===== src/rtl/dram_refresh_arbiter.sv =====
// Refresh scheduler and access/refresh arbiter for the FastRAM DRAM array.
// Counts owed CAS-before-RAS refreshes and pays them back in bus-idle windows.
//
// state       | meaning
// S_IDLE      | no activity; choose between access and refresh
// S_ACCESS    | bus cycle owns RAS/CAS, grant held while request stays high
// S_CAS_PRE   | refresh CAS asserted ahead of RAS
// S_RAS_ON    | refresh RAS and CAS asserted together
// S_PRECHARGE | both strobes low before returning to idle
module dram_refresh_arbiter #(
  parameter int REF_INTERVAL = 110,
  parameter int MAX_PENDING  = 8,
  parameter int CAS_LEAD     = 1,
  parameter int RAS_CYCLES   = 2,
  parameter int PRECHARGE    = 2
) (
  input  logic       i_clk,
  input  logic       i_reset,
  input  logic       i_bus_idle,
  input  logic       i_access_req,
  output logic       o_access_gnt,
  output logic       o_ref_cas,
  output logic       o_ref_ras,
  output logic       o_ref_busy,
  output logic [3:0] o_ref_pending,
  output logic       o_ref_overrun
);

  localparam int IW = $clog2(REF_INTERVAL);
  localparam logic [IW-1:0] INT_RELOAD = IW'(REF_INTERVAL - 1);
  localparam logic [3:0]    MAX_P      = 4'(MAX_PENDING);
  localparam logic [3:0]    CAS_LOAD   = 4'(CAS_LEAD - 1);
  localparam logic [3:0]    RAS_LOAD   = 4'(RAS_CYCLES - 1);
  localparam logic [3:0]    PRE_LOAD   = 4'(PRECHARGE - 1);

  typedef enum logic [2:0] {
    S_IDLE,
    S_ACCESS,
    S_CAS_PRE,
    S_RAS_ON,
    S_PRECHARGE
  } state_t;

  state_t        r_state;
  state_t        w_next_state;
  logic [3:0]    r_phase;
  logic [3:0]    w_next_phase;
  logic [IW-1:0] r_int_cnt;
  logic [3:0]    r_pending;
  logic          r_overrun;
  logic          r_gnt;
  logic          r_cas;
  logic          r_ras;
  logic          r_busy;
  logic          w_tick;
  logic          w_done;
  logic          w_urgent;

  assign w_tick   = (r_int_cnt == '0);
  assign w_urgent = (r_pending == MAX_P);
  assign w_done   = (r_state == S_PRECHARGE) && (r_phase == 4'd0);

  always_comb begin
    w_next_state = r_state;
    w_next_phase = (r_phase != 4'd0) ? r_phase - 4'd1 : 4'd0;
    case (r_state)
      S_IDLE: begin
        // Saturated debt outranks a pending bus access.
        if (w_urgent) begin
          w_next_state = S_CAS_PRE;
          w_next_phase = CAS_LOAD;
        end else if (i_access_req) begin
          w_next_state = S_ACCESS;
        end else if ((r_pending != 4'd0) && i_bus_idle) begin
          w_next_state = S_CAS_PRE;
          w_next_phase = CAS_LOAD;
        end
      end
      S_ACCESS: begin
        if (!i_access_req) w_next_state = S_IDLE;
      end
      S_CAS_PRE: begin
        if (r_phase == 4'd0) begin
          w_next_state = S_RAS_ON;
          w_next_phase = RAS_LOAD;
        end
      end
      S_RAS_ON: begin
        if (r_phase == 4'd0) begin
          w_next_state = S_PRECHARGE;
          w_next_phase = PRE_LOAD;
        end
      end
      S_PRECHARGE: begin
        if (r_phase == 4'd0) w_next_state = S_IDLE;
      end
      default: w_next_state = S_IDLE;
    endcase
  end

  // Strobes are registered from the next state so they line up with r_state.
  always_ff @(posedge i_clk) begin
    if (i_reset) begin
      r_state <= S_IDLE;
      r_phase <= 4'd0;
      r_gnt   <= 1'b0;
      r_cas   <= 1'b0;
      r_ras   <= 1'b0;
      r_busy  <= 1'b0;
    end else begin
      r_state <= w_next_state;
      r_phase <= w_next_phase;
      r_gnt   <= (w_next_state == S_ACCESS);
      r_cas   <= (w_next_state == S_CAS_PRE) || (w_next_state == S_RAS_ON);
      r_ras   <= (w_next_state == S_RAS_ON);
      r_busy  <= (w_next_state == S_CAS_PRE) || (w_next_state == S_RAS_ON) ||
                 (w_next_state == S_PRECHARGE);
    end
  end

  always_ff @(posedge i_clk) begin
    if (i_reset) begin
      r_int_cnt <= INT_RELOAD;
      r_pending <= 4'd0;
      r_overrun <= 1'b0;
    end else begin
      r_int_cnt <= w_tick ? INT_RELOAD : r_int_cnt - IW'(1);
      if (w_tick && !w_done) begin
        if (r_pending == MAX_P) r_overrun <= 1'b1;
        else                    r_pending <= r_pending + 4'd1;
      end else if (w_done && !w_tick && (r_pending != 4'd0)) begin
        r_pending <= r_pending - 4'd1;
      end
    end
  end

  assign o_access_gnt  = r_gnt;
  assign o_ref_cas     = r_cas;
  assign o_ref_ras     = r_ras;
  assign o_ref_busy    = r_busy;
  assign o_ref_pending = r_pending;
  assign o_ref_overrun = r_overrun;

endmodule


===== config.mk =====
export PLATFORM = ihp-sg13g2
export DESIGN_NAME = dram_refresh_arbiter
export DESIGN_NICKNAME = d
export VERILOG_FILES = /design/src/rtl/dram_refresh_arbiter.sv
export SDC_FILE = /design/constraint.sdc
export NUM_CORES = 1
export LEC_CHECK = 0
export BUFFER_PORTS_ARGS = -buffer_cell sg13g2_buf_2
export CAP_MARGIN = 30
export CORE_MARGIN = 20
export CORE_UTILIZATION = 44
export CTS_CLUSTER_DIAMETER = 150
export CTS_CLUSTER_SIZE = 8
export DETAILED_ROUTE_END_ITERATION = 8
export GPL_ROUTABILITY_DRIVEN = 0
export PLACE_DENSITY_LB_ADDON = 0.15
export SLEW_MARGIN = 20
export SYNTH_ARGS = -nofsm -noshare
export SYNTH_HDL_FRONTEND = slang
export SYNTH_SLANG_ARGS = --single-unit
export TNS_END_PERCENT = 100

===== constraint.sdc =====
create_clock -name i_clk -period 1.87 [get_ports i_clk]
set_input_delay 0.2805 -clock i_clk [delete_from_list [all_inputs] [get_ports i_clk]]
set_output_delay 0.2805 -clock i_clk [all_outputs]
set_load 0.05 [all_outputs]

### Word-level counts from Yosys, hierarchy flattened

Index checks and enable logic that the tools add are counted.

| operators by class | value |
|---|---|
| add/subtract/negate cells | 4 |
| equal/unequal tests | 10 |
| mux-type cells | 17 |
| reduce and logical (&&, ||, !) cells | 19 |

Operators with widths:

| kind | number |
|---|---|
| $mux W4 | 8 |
| $mux W3 | 7 |
| $pmux W3 S5 | 1 |
| $eq A3 B2 Y1 const B | 4 |
| $pmux W4 S2 | 1 |
| $reduce_bool A4 Y1 | 2 |
| $sub A4 B1 Y4 const B | 2 |
| $logic_not A7 Y1 | 1 |
| $sub A7 B1 Y7 const B | 1 |
| $eq A3 B1 Y1 const B | 2 |
| $eq A3 B3 Y1 const B | 2 |
| $logic_and A1 B1 Y1 | 5 |
| $add A4 B1 Y4 const B | 1 |
| $eq A4 B4 Y1 const B | 1 |
| $logic_not A4 Y1 | 1 |
| $reduce_and A2 Y1 | 2 |
| $reduce_or A2 Y1 | 2 |
| $logic_not A3 Y1 | 1 |
| $logic_not A1 Y1 | 2 |
| $logic_or A1 B1 Y1 | 2 |
| $ne A2 B2 Y1 const B | 1 |
| $reduce_bool A2 Y1 | 1 |

| word-level totals | value |
|---|---|
| bits in registers | 23 |
| input bits | 4 |
| output and inout port bits | 9 |
| word-level logic and storage cells | 59 |

### Logic depth before layout (Yosys ltp)

Gate-level depths: netlist (run 1).

| depth | value |
|---|---|
| depth after elaboration | 9 |
| depth in mapped cells | 6 |
| gate-level depth less buffers | 5 |

### Worst setup path before layout (run 1)

OpenSTA, ideal clock, no wires.

| path | value |
|---|---|
| kind | register to register |
| from | register r_int_cnt[0] |
| to | register r_pending[3], in the netlist o_ref_pending[3] |
| arrival time | 1,190 ps |
| data required time | 1,748 ps |
| path slack | 558 ps |
| cell stages (with the launch flop) | 7 |
| cells stage by stage | dfrbpq_1 > or4_1 > buf_4 > nor4_2 > nand3_1 > a22oi_1 > mux2_1 |

| between the ends | value |
|---|---|
| longest elaborated chain between the ends | 6 |
| elaborated cells between the ends (all ways) | 9 |
| those cells by class | 1 x eq/ne; 1 x mux; 7 x reduce/logical |

RTL lines:

| what | RTL line | RTL |
|---|---|---|
| from (decl) | 48 | `logic [IW-1:0] r_int_cnt;` |
| from (signal assigned) | 127 | `r_int_cnt <= w_tick ? INT_RELOAD : r_int_cnt - IW'(1);` |
| $logic_not A7 Y1 * | 59 | `assign w_tick = (r_int_cnt == '0);` |
| $logic_not A1 Y1 | 131 | `end else if (w_done && !w_tick && (r_pending != 4'd0)) begin` |
| $logic_and A1 B1 Y1 (2 in series) | 131 |  |
| $reduce_bool A2 Y1 (no source line) | - |  |
| $reduce_and A2 Y1 (no source line) | - |  |
| to (signal assigned) | 130 | `else r_pending <= r_pending + 4'd1;` |
| to (signal assigned) | 132 | `r_pending <= r_pending - 4'd1;` |
| to (decl) | 49 | `logic [3:0] r_pending;` |

Mark *: on every way between the ends. The rest lies on a longest branch, timed or not.
A chain may end at the register's enable or synchronous reset.

### Final worst setup path (run 1)

| path | value |
|---|---|
| from | register r_int_cnt[0] |
| to | register r_pending[1], in the netlist o_ref_pending[1] |

The elaborated chain is that of the path after synthesis.

==> results.md, run 1 <==
- Most used DFF post-synth: dfrbpq_1
- CP max-delay cell: or4_1
- Clk Tree Root Cell: buf_2
- Maximum operating frequency: 665.4 MHz
- Yosys Warn Count: 1
- Seq pwr share: 0.755
- Leading area contributor after synthesis: dfrbpq_1
- First-pass GRT wire length: 5018 µm
- Reg2reg path depth: 5
- Die Y-Extent: 107.7 µm
- Core Region: 0.004318 mm²
- Normalized max-slew margin: 0.8838
- Hold path endpoint: o_ref_busy$_SDFF_PP0_
- Mapped Area: 0.002018 mm²
- Worst Path Max Fanout: 7
- Dpl cells: 149
- Overall fraction of global-route tracks in use: 0.04104
- Worst-margin pin slew: 0.2914 ns
- Area of the die: 0.01160 mm²
- Synth Register Bits: 22
- Area growth syn-to-layout: 15.38%
- Largest cells by area after synthesis: dfrbpq_1, nor3_1, o21ai_1
- Post-route setup TNS: 0 ns
- Detailed Route Iter0 Violations: 36
- Max Slew Vio Count: 0
- Final nets: 160
- WP data required: 1.97 ns
- Post-CTS Resized: 0
- CP max stage delay: 0.30 ns
- Max-fanout violation count: 0
- Max VDD drop: 0.002026 V
- Initial core utilization: 0.4672
- Post-synthesis sequential area ratio: 0.5342
- Switching share of power: 0.1641
- Die Wd: 107.7 µm
- Clk pwr share: 0.183
- Critical path class: register to register
- Type of origin of the critical path: register
- Crit share post-route: 0.8037
- Largest net degree at the start of global routing: 9
- CP Cell Sequence: or4_1, nor4_2, nand3_1, a22oi_1, mux2_1
- Most instantiated library cell after synthesis: dfrbpq_1
- Pint: 0.7169 mW
- Share of post-route cells with drive strength above 1: 0.1218
- Final Hold Fails: 0
- Final Critical Period: 1.503 ns
- Via density: 5.654
- # rows: 17
- Num CTS Buffers: 5
- CTS max path bufs: 2
- I/O pins: 13
- Hold_ws: 0.2500 ns
- Num Clock Sinks: 22
- CP arrival: 1.60 ns
- First-pass DRT Iterations: 4
- CTS clk-pin slew, worst paths: 0.07 ns
- Status: finished, final reports clean
- Final antenna-violating net count: 0
- Vias: 882
- Ant. Diodes: 0
- Comb power frac: 0.062
- Number of global-route vias before repair: 877
- Final WL: 3075 µm
- Post-Layout Cell Count: 156
- RSZ-0062 raised after global routing: no
- Setup violators final: 0
- Switch Pwr: 0.1407 mW
- CTS tree: done
- Reg-to-Reg End: o_ref_pending[1]$_SDFFE_PP0P_
- Synth cell types: 28
- Power Density: 368.5 mW/mm²
- CTS Hold Buffers Added: 0
- Syn Area/Cell: 17.39 µm²
- Worst hold stages: 2
- Maxcap violations: 0
- H-tree depth: 2
- Setup crit end kind: register
- Setup Buffers After CTS: 0
- Min-delay src: i_reset
- Worst Hold Class: input pin to register
- PortBufs: 12
- Post-route DRC violation count: 0
- WL/cell: 19.71 µm
- Worst reg2reg setup slack: 0.37 ns
- Number of well taps: 0
- Synth top cells by count: dfrbpq_1, nor3_1, nor2_1, o21ai_1, nor2b_1
- Initial antenna violation count: 0
- HPWL Detailed: 2385 µm
- P_leak: 134.2 nW
- Reg2reg start: r_int_cnt[0]$_SDFF_PP1_
- Clock latency on the worst-skew pair: 0.20 ns
- Synth top area share: 0.5342
- Post-Synthesis Cells: 116
- Setup Skew: 0.01146 ns
- Total grt overflow: 0
per-layer routing:
metal	global-route usage	wire length, µm	up-vias
Metal1	-	-	485
Metal4	0	68	0
Metal3	0.06509	1312	15
Metal2	0.1039	1693	382
Metal5	0	0	-
critical path, delay by kind of cell, from the launching register on:
| kind | cells | cell delay (ns) |
|---|---|---|
| flip-flops | 1 | 0.23 |
| multiplexers | 1 | 0.18 |
| AO/OA/AOI/OAI | 1 | 0.16 |
| AND/OR/NAND/NOR | 3 | 0.83 |
cell usage in the layout (no fill, tap or decap), types with 2 or more instances in the layout:
cell type / synthesis / layout
xor2_1: 3 / 3
or2_1: 3 / 3
o21ai_1: 9 / 9
inv_1: 4 / 6
buf_1: 2 / 3
buf_2: 0 / 17
nand2_1: 4 / 4
or4_1: 2 / 2
and3_1: 4 / 4
nor3_1: 11 / 11
nor2b_1: 8 / 8
nor2_1: 9 / 9
dfrbpq_1: 22 / 22
a21oi_1: 5 / 5
a22oi_1: 4 / 4
nand2b_1: 5 / 5
nand3_1: 6 / 6
mux2_1: 4 / 4
tiehi: 1 / 22
per-stage QoR:
step	power, mW	area (µm²)	utilization	setup WS (ns)
after floorplan	0.6972	2170	-	0.5578
after global routing	0.8906	2328	0.5391	0.2192
after global placement	0.7108	2272	0.5261	0.4362
final	0.8577	2328	0.5391	0.3671
after CTS	0.8653	2328	0.5391	0.3636
after detailed placement	0.7114	2272	0.5261	0.3810
power groups by stage:
stage	sequential [mW]	clock [mW]	combinational (mW)
3_5_place_dp	0.659	0	0.0521
3_3_place_gp	0.658	0	0.0524
2_1_floorplan	0.658	0	0.0388
5_1_grt	0.646	0.184	0.0598
6_report	0.647	0.157	0.0532
4_1_cts	0.647	0.166	0.0524
worst max-delay path by stage:
stage,depth (start not counted),startpoint,slack [ns],end
6_report,5,r_int_cnt[0]$_SDFF_PP1_,0.37,o_ref_pending[1]$_SDFFE_PP0P_
5_1_grt,5,r_int_cnt[0]$_SDFF_PP1_,0.22,o_ref_pending[3]$_SDFFE_PP0P_
4_1_cts,5,r_int_cnt[0]$_SDFF_PP1_,0.36,o_ref_pending[1]$_SDFFE_PP0P_
3_5_place_dp,5,r_int_cnt[0]$_SDFF_PP1_,0.38,o_ref_pending[1]$_SDFFE_PP0P_
3_3_place_gp,5,r_int_cnt[0]$_SDFF_PP1_,0.44,o_ref_pending[3]$_SDFFE_PP0P_
2_1_floorplan,6,r_int_cnt[0]$_SDFF_PP1_,0.56,o_ref_pending[3]$_SDFFE_PP0P_
flip-flops by register name, indices dropped and copies added, names as in the netlist:
name / count
o_access_gnt: 1
r_int_cnt: 7
r_state: 2
r_phase: 4
o_ref_overrun: 1
o_ref_busy: 1
o_ref_pending: 4
o_ref_cas: 1
o_ref_ras: 1
cell type report:
type	count	area (µm²)
Clock buffer	5	45.36
Clock inverter	2	10.89
Fill cell	238	1990
Inverter	4	21.77
Multi-Input combinational cell	86	881.8
Sequential cell	22	1078
Tie cell	22	159.7
Timing Repair Buffer	15	130.6
kinds of logic after synthesis:
| family | Yosys count | synth area share |
|---|---|---|
| AO/OA/AOI/OAI | 19 | 0.09076 |
| XOR/XNOR | 4 | 0.02878 |
| buffers and inverters | 7 | 0.02518 |
| flip-flops | 22 | 0.5342 |
| multiplexers | 4 | 0.03597 |
| other | 1 | 0.003597 |
| AND/OR/NAND/NOR | 59 | 0.2815 |
Power figures use the tool's default switching activity.
==> run 2, diff against run 1 <==
- clock period: 1.87 -> 1.2 ns (I/O delays scaled with it)
==> run 2 against run 1 <==
  * Non-clock buffer count grew 23
  * Setup slack lost 0.41 ns
  * First-iteration DRC count shrank 53%
  * Sequential share of layout area shrank 3.4 points
  * Clock skew shrank 0.00055 ns
  * Sequential power grew 55%
  * Die area is the same
  * Critical path type unchanged
  * Sequential cell count is the same
  * Largest power group unchanged
  * Via count grew 4.8%
  * Wire length grew 7.4%
  * The run now ends with negative setup slack unresolved
  * Clock power grew 61%
  * Fmax grew 21%
==> results.md, run 2 (synthesized netlist as in run 1, its figures left out) <==
- Status: finished with violations
- Failing checks: negative setup slack
- Die Y-Extent: 107.7 µm
- Clk pwr share: 0.186
- Number of global-route vias before repair: 953
- Critical path class: register to register
- Share of post-route cells with drive strength above 1: 0.1341
- Max Slew Vio Count: 0
- Worst-margin pin slew: 0.1900 ns
- Worst Path Max Fanout: 4
- Final Hold Fails: 0
- Vias: 924
- Comb power frac: 0.074
- Hold_ws: 0.1363 ns
- First-pass DRT Iterations: 4
- CP Cell Sequence: or4_1, buf_1, nor4_2, buf_2, nand4_1, a22oi_1, mux2_1
- Overall power: 1.353 mW
- PortBufs: 12
- CTS Hold Buffers Added: 0
- CTS clk-pin slew, worst paths: 0.07 ns
- Normalized max-slew margin: 0.9242
- Post-route setup TNS: -0.1229 ns
- Setup crit end: o_ref_pending[3]$_SDFFE_PP0P_
- HPWL Detailed: 2502 µm
- CP max-delay cell: or4_1
- Initial core utilization: 0.4672
- Total grt overflow: 0
- Worst reg2reg setup slack: -0.04 ns
- Crit share post-route: 1.033
- Fillers: 254
- Clock latency on the worst-skew pair: 0.21 ns
- Final Critical Period: 1.239 ns
- CP max stage delay: 0.22 ns
- Largest register FFs: 7
- P_leak: 119.7 nW
- H-tree depth: 2
- Post-place setup slack: -0.01503 ns
- Setup Skew: 0.01090 ns
- Detailed Route Iter0 Violations: 17
- Area growth syn-to-layout: 24.73%
- Max VDD drop: 0.002673 V
- Pint: 1.123 mW
- Setup violators final: 4
- Overall fraction of global-route tracks in use: 0.04374
- Switching share of power: 0.1699
- Reg-to-Reg End: o_ref_pending[3]$_SDFFE_PP0P_
- Type of origin of the critical path: register
- WP data required: 1.30 ns
- Maxcap violations: 0
- Number of well taps: 0
- Reg2reg start: r_int_cnt[1]$_SDFF_PP0_
- Area of the die: 0.01160 mm²
- Final antenna-violating net count: 0
- WL/cell: 18.45 µm
- CP arrival: 1.34 ns
- Initial antenna violation count: 0
- RSZ-0062 raised after global routing: yes
- Clk Tree Root Cell: buf_2
- Die Wd: 107.7 µm
- Via density: 5.162
- Power Density: 537.6 mW/mm²
- Core Region: 0.004318 mm²
- Largest reg by FF count: r_int_cnt
- First-pass GRT wire length: 5385 µm
- Post-route DRC violation count: 0
- Reg2reg path depth: 7
- Final WL: 3302 µm
- Worst Setup SP: r_int_cnt[1]$_SDFF_PP0_
- Largest net degree at the start of global routing: 9
- Seq pwr share: 0.740
- Switch Pwr: 0.2299 mW
- Final nets: 183
- Setup crit end kind: register
- Most common cell after layout, fill and taps aside: buf_1
- CTS max path bufs: 2
- Num Clock Sinks: 22
- Most frequent cells in the layout: buf_1, tiehi, dfrbpq_1
- Num CTS Buffers: 5
- Worst Hold Class: input pin to register
- CTS tree: done
- I/O pins: 13
- Ant. Diodes: 0
- Maximum operating frequency: 806.9 MHz
- Final WS setup: -0.03934 ns
- # rows: 17
- Max-fanout violation count: 0
## run 2: timing repair
| item | in CTS | in global routing |
|---|---|---|
| pin swaps | 6 | 4 |
| endpoints found under the setup margin | 3 | 8 |
| setup buffers | 8 | 2 |
| gates resized for setup | 0 | 3 |
## run 2: per-stage QoR
stage                     utilization  cell area, µm²  instances
final                          0.5828            2517        179
after global routing           0.5828            2517        179
after detailed placement       0.5538            2391        165
after CTS                      0.5803            2506        180
after global placement         0.5538            2391        165
after floorplan                     -            2172        137
## run 2: worst min-delay path by stage
stage / slack, ns / depth (start not counted) / endpoint / start
after floorplan: 0.27 / 1 / r_int_cnt[0]$_SDFF_PP1_ / r_int_cnt[0]$_SDFF_PP1_
after global placement: 0.30 / 2 / r_phase[3]$_SDFF_PP0_ / r_phase[3]$_SDFF_PP0_
after detailed placement: 0.31 / 2 / o_ref_overrun$_SDFFE_PP0P_ / o_ref_overrun$_SDFFE_PP0P_
after CTS: 0.13 / 2 / o_ref_busy$_SDFF_PP0_ / i_reset
after global routing: 0.12 / 2 / o_ref_busy$_SDFF_PP0_ / i_reset
final: 0.14 / 2 / o_ref_busy$_SDFF_PP0_ / i_reset
## run 2: critical path, delay by kind of cell, from the launching register on
| family | cells | cell delay, ns |
|---|---|---|
| AO/OA/AOI/OAI | 1 | 0.12 |
| buffers and inverters | 2 | 0.22 |
| flip-flops | 1 | 0.19 |
| multiplexers | 1 | 0.17 |
| AND/OR/NAND/NOR | 3 | 0.44 |
## run 2: area by class of cell
class / count / area (µm²) / share of cell area
flip-flops and latches: 22 / 1080 / 0.4290
multi-input cells: 86 / 899.9 / 0.3576
repair buffers: 38 / 299.4 / 0.1190
tie cells: 22 / 159.7 / 0.06345
clock buffers: 5 / 45.36 / 0.01802
inverters: 4 / 21.77 / 0.008652
clock inverters: 2 / 10.89 / 0.004326
## run 2: power groups by stage
stage	Clock (mW)	Sequential [mW]	Combinational, mW
floorplan	0	1.03	0.0604
global placement	0	1.02	0.0955
detailed placement	0	1.02	0.0965
CTS	0.262	1.00	0.0978
global route	0.292	0.999	0.110
finish	0.252	1.00	0.0996
## run 2: layer usage
metal | up-vias | GRT usage | wire [µm] | share of wire
Metal4 | 0 | 0 | 48 | 0.015
Metal1 | 531 | - | - | -
Metal2 | 387 | 0.1129 | 1868 | 0.57
Metal5 | - | 0 | 0 | 0
Metal3 | 6 | 0.06768 | 1385 | 0.42
==> run 3, diff against run 2 <==
- CELL_PAD_IN_SITES_DETAIL_PLACEMENT: default -> 0
- CELL_PAD_IN_SITES_GLOBAL_PLACEMENT: default -> 1
- CORE_UTILIZATION: 44 -> 41
==> run 3 against run 2 <==
  * Critical path depth unchanged
  * Via count increased by 0.32%
  * First-iteration DRC count increased by 35%
  * Sequential power about the same
  * Highest routed layer unchanged
  * Hold slack improved by 0.020 ns
  * Critical endpoint unchanged
  * Final cell count decreased by 2.8%
  * Power increased by 6.0%
  * Clock-buffer cell count unchanged
  * Setup slack got worse by 0.055 ns
  * The run still ends with negative setup slack unresolved
  * Critical path type unchanged
  * Non-clock buffer count decreased by 5
  * Sequential cell count unchanged
  * Wire length decreased by 2.1%
  * Largest power group unchanged
==> results.md, run 3 (synthesized netlist as in run 1, its figures left out) <==
- Via density: 5.328
- Most frequent cells in the layout: tiehi, dfrbpq_1, buf_1
- Setup crit end kind: register
- Worst-margin pin slew: 0.1907 ns
- WL/cell: 18.58 µm
- Initial core utilization: 0.4511
- Final Critical Period: 1.294 ns
- Maxcap violations: 0
- Worst Hold Class: input pin to register
- Detailed Route Iter0 Violations: 23
- CTS tree: done
- Max Slew Vio Count: 0
- Core Region: 0.004473 mm²
- Power Density: 573.3 mW/mm²
- CTS Hold Buffers Added: 0
- Clk Tree Root Cell: buf_4
- Critical path class: register to register
- Final instance area: 0.002502 mm²
- Num Clock Sinks: 22
- Initial antenna violation count: 0
- Clk pwr share: 0.227
- Most common cell after layout, fill and taps aside: tiehi
- Normalized max-slew margin: 0.9240
- Failing checks: negative setup slack
- Comb power frac: 0.070
- Setup Skew: 0.005330 ns
- Largest register FFs: 7
- Ant. Diodes: 0
- CP Cell Sequence: or4_1, buf_2, or4_2, buf_1, o21ai_1, a22oi_1, mux2_1
- Final WL: 3233 µm
- Post-route DRC violation count: 0
- Worst Path Max Fanout: 5
- Status: finished with violations
- Num CTS Buffers: 5
- P_leak: 133.8 nW
- Share of post-route cells with drive strength above 1: 0.1322
- Fillers: 258
- Clock latency on the worst-skew pair: 0.20 ns
- First-pass GRT wire length: 5342 µm
- Area of the die: 0.01213 mm²
- RSZ-0062 raised after global routing: yes
- Seq pwr share: 0.703
- Cell Area, Placed: 0.002397 mm²
- CP arrival: 1.37 ns
- Total grt overflow: 0
- Reg area: 0.001080 mm²
- Die Y-Extent: 110.2 µm
- Number of global-route vias before repair: 937
- Post-Layout Cell Count: 174
- Hold_ws: 0.1563 ns
- Max-fanout violation count: 0
- WL Metal3: 1317 µm
- PortBufs: 12
- Type of origin of the critical path: register
- First-pass DRT Iterations: 4
- CTS max path bufs: 2
- Die Wd: 110.2 µm
- Final nets: 178
- Overall fraction of global-route tracks in use: 0.04011
- Multi-input logic area: 892.7 µm²
- Max VDD drop: 0.003688 V
- Pint: 1.202 mW
- Final antenna-violating net count: 0
- Maximum operating frequency: 772.7 MHz
- Metal4 wire length: 55 µm
- Switching share of power: 0.1622
- Largest reg by FF count: r_int_cnt
- Area growth syn-to-layout: 24.01%
- Number of well taps: 0
- Crit share post-route: 1.078
- H-tree depth: 2
- Final WS setup: -0.09415 ns
- Final Hold Fails: 0
- # rows: 17
- CP max stage delay: 0.25 ns
- HPWL Detailed: 2560 µm
- CTS clk-pin slew, worst paths: 0.04 ns
- Dpl cells: 166
- CP max-delay cell: or4_2
- I/O pins: 13
- Setup violators final: 4
- Metal2 WL: 1860 µm
- Vias: 927
- WP data required: 1.28 ns
- Largest net degree at the start of global routing: 9
- Switch Pwr: 0.2326 mW
[run 3: worst paths after layout]
| path | start | to | slack [ns] | cells past startpoint |
|---|---|---|---|---|
| hold reg to reg | o_ref_overrun$_SDFFE_PP0P_ | o_ref_overrun$_SDFFE_PP0P_ | 0.30 | 2 |
| setup / recovery | r_int_cnt[0]$_SDFF_PP1_ | o_ref_pending[3]$_SDFFE_PP0P_ | -0.09 | 7 |
| hold / removal | i_access_req | o_access_gnt$_SDFF_PP0_ | 0.16 | 2 |
| setup reg to reg | r_int_cnt[0]$_SDFF_PP1_ | o_ref_pending[3]$_SDFFE_PP0P_ | -0.09 | 7 |
[run 3: cell type report]
cell class | instances | share of cell area
Multi-Input combinational cell | 86 | 0.3568
Clock buffer | 5 | 0.02901
Inverter | 4 | 0.008702
Sequential cell | 22 | 0.4315
Clock inverter | 2 | 0.004351
Timing Repair Buffer | 33 | 0.1059
Tie cell | 22 | 0.06381
[run 3: critical path: cells and delay by family, from the launching register on]
family                 cells  cell delay [ns]
buffers and inverters      2             0.18
flip-flops                 1             0.19
multiplexers               1             0.14
AO/OA/AOI/OAI              2             0.19
AND/OR/NAND/NOR            2             0.48
[run 3: metrics by stage]
stage	setup slack (ns)	util	TNS, ns	power (mW)
6_report	-0.09415	0.5594	-0.2411	1.434
3_5_place_dp	-0.04622	0.5359	-0.08414	1.117
5_1_grt	-0.1382	0.5594	-0.4682	1.493
2_1_floorplan	-0.09589	-	-0.2829	1.087
4_1_cts	-0.05723	0.5546	-0.1415	1.448
3_3_place_gp	-0.01154	0.5359	-0.01154	1.116
[run 3: power by group through the flow]
stage          clock network (mW)  registers (mW)  logic [mW]
4_1_cts                     0.344            1.01      0.0975
5_1_grt                     0.371            1.01       0.114
3_5_place_dp                    0            1.02      0.0974
6_report                    0.326            1.01       0.100
3_3_place_gp                    0            1.02      0.0967
2_1_floorplan                   0            1.03      0.0604
[run 3: metal layers]
layer / GRT usage / part of all wire / vias to the layer above
Metal1: - / - / 522
Metal2: 0.1017 / 0.58 / 386
Metal3: 0.06355 / 0.41 / 19
Metal4: 0 / 0.017 / 0
Metal5: 0 / 0 / -
[run 3: repair_timing]
action                                  in CTS  in global routing
hold endpoints to repair                     0                  0
endpoints found under the setup margin       4                  4
gates resized for setup                      0                  3
setup buffers                                0                  1
pin swaps                                    2                  2
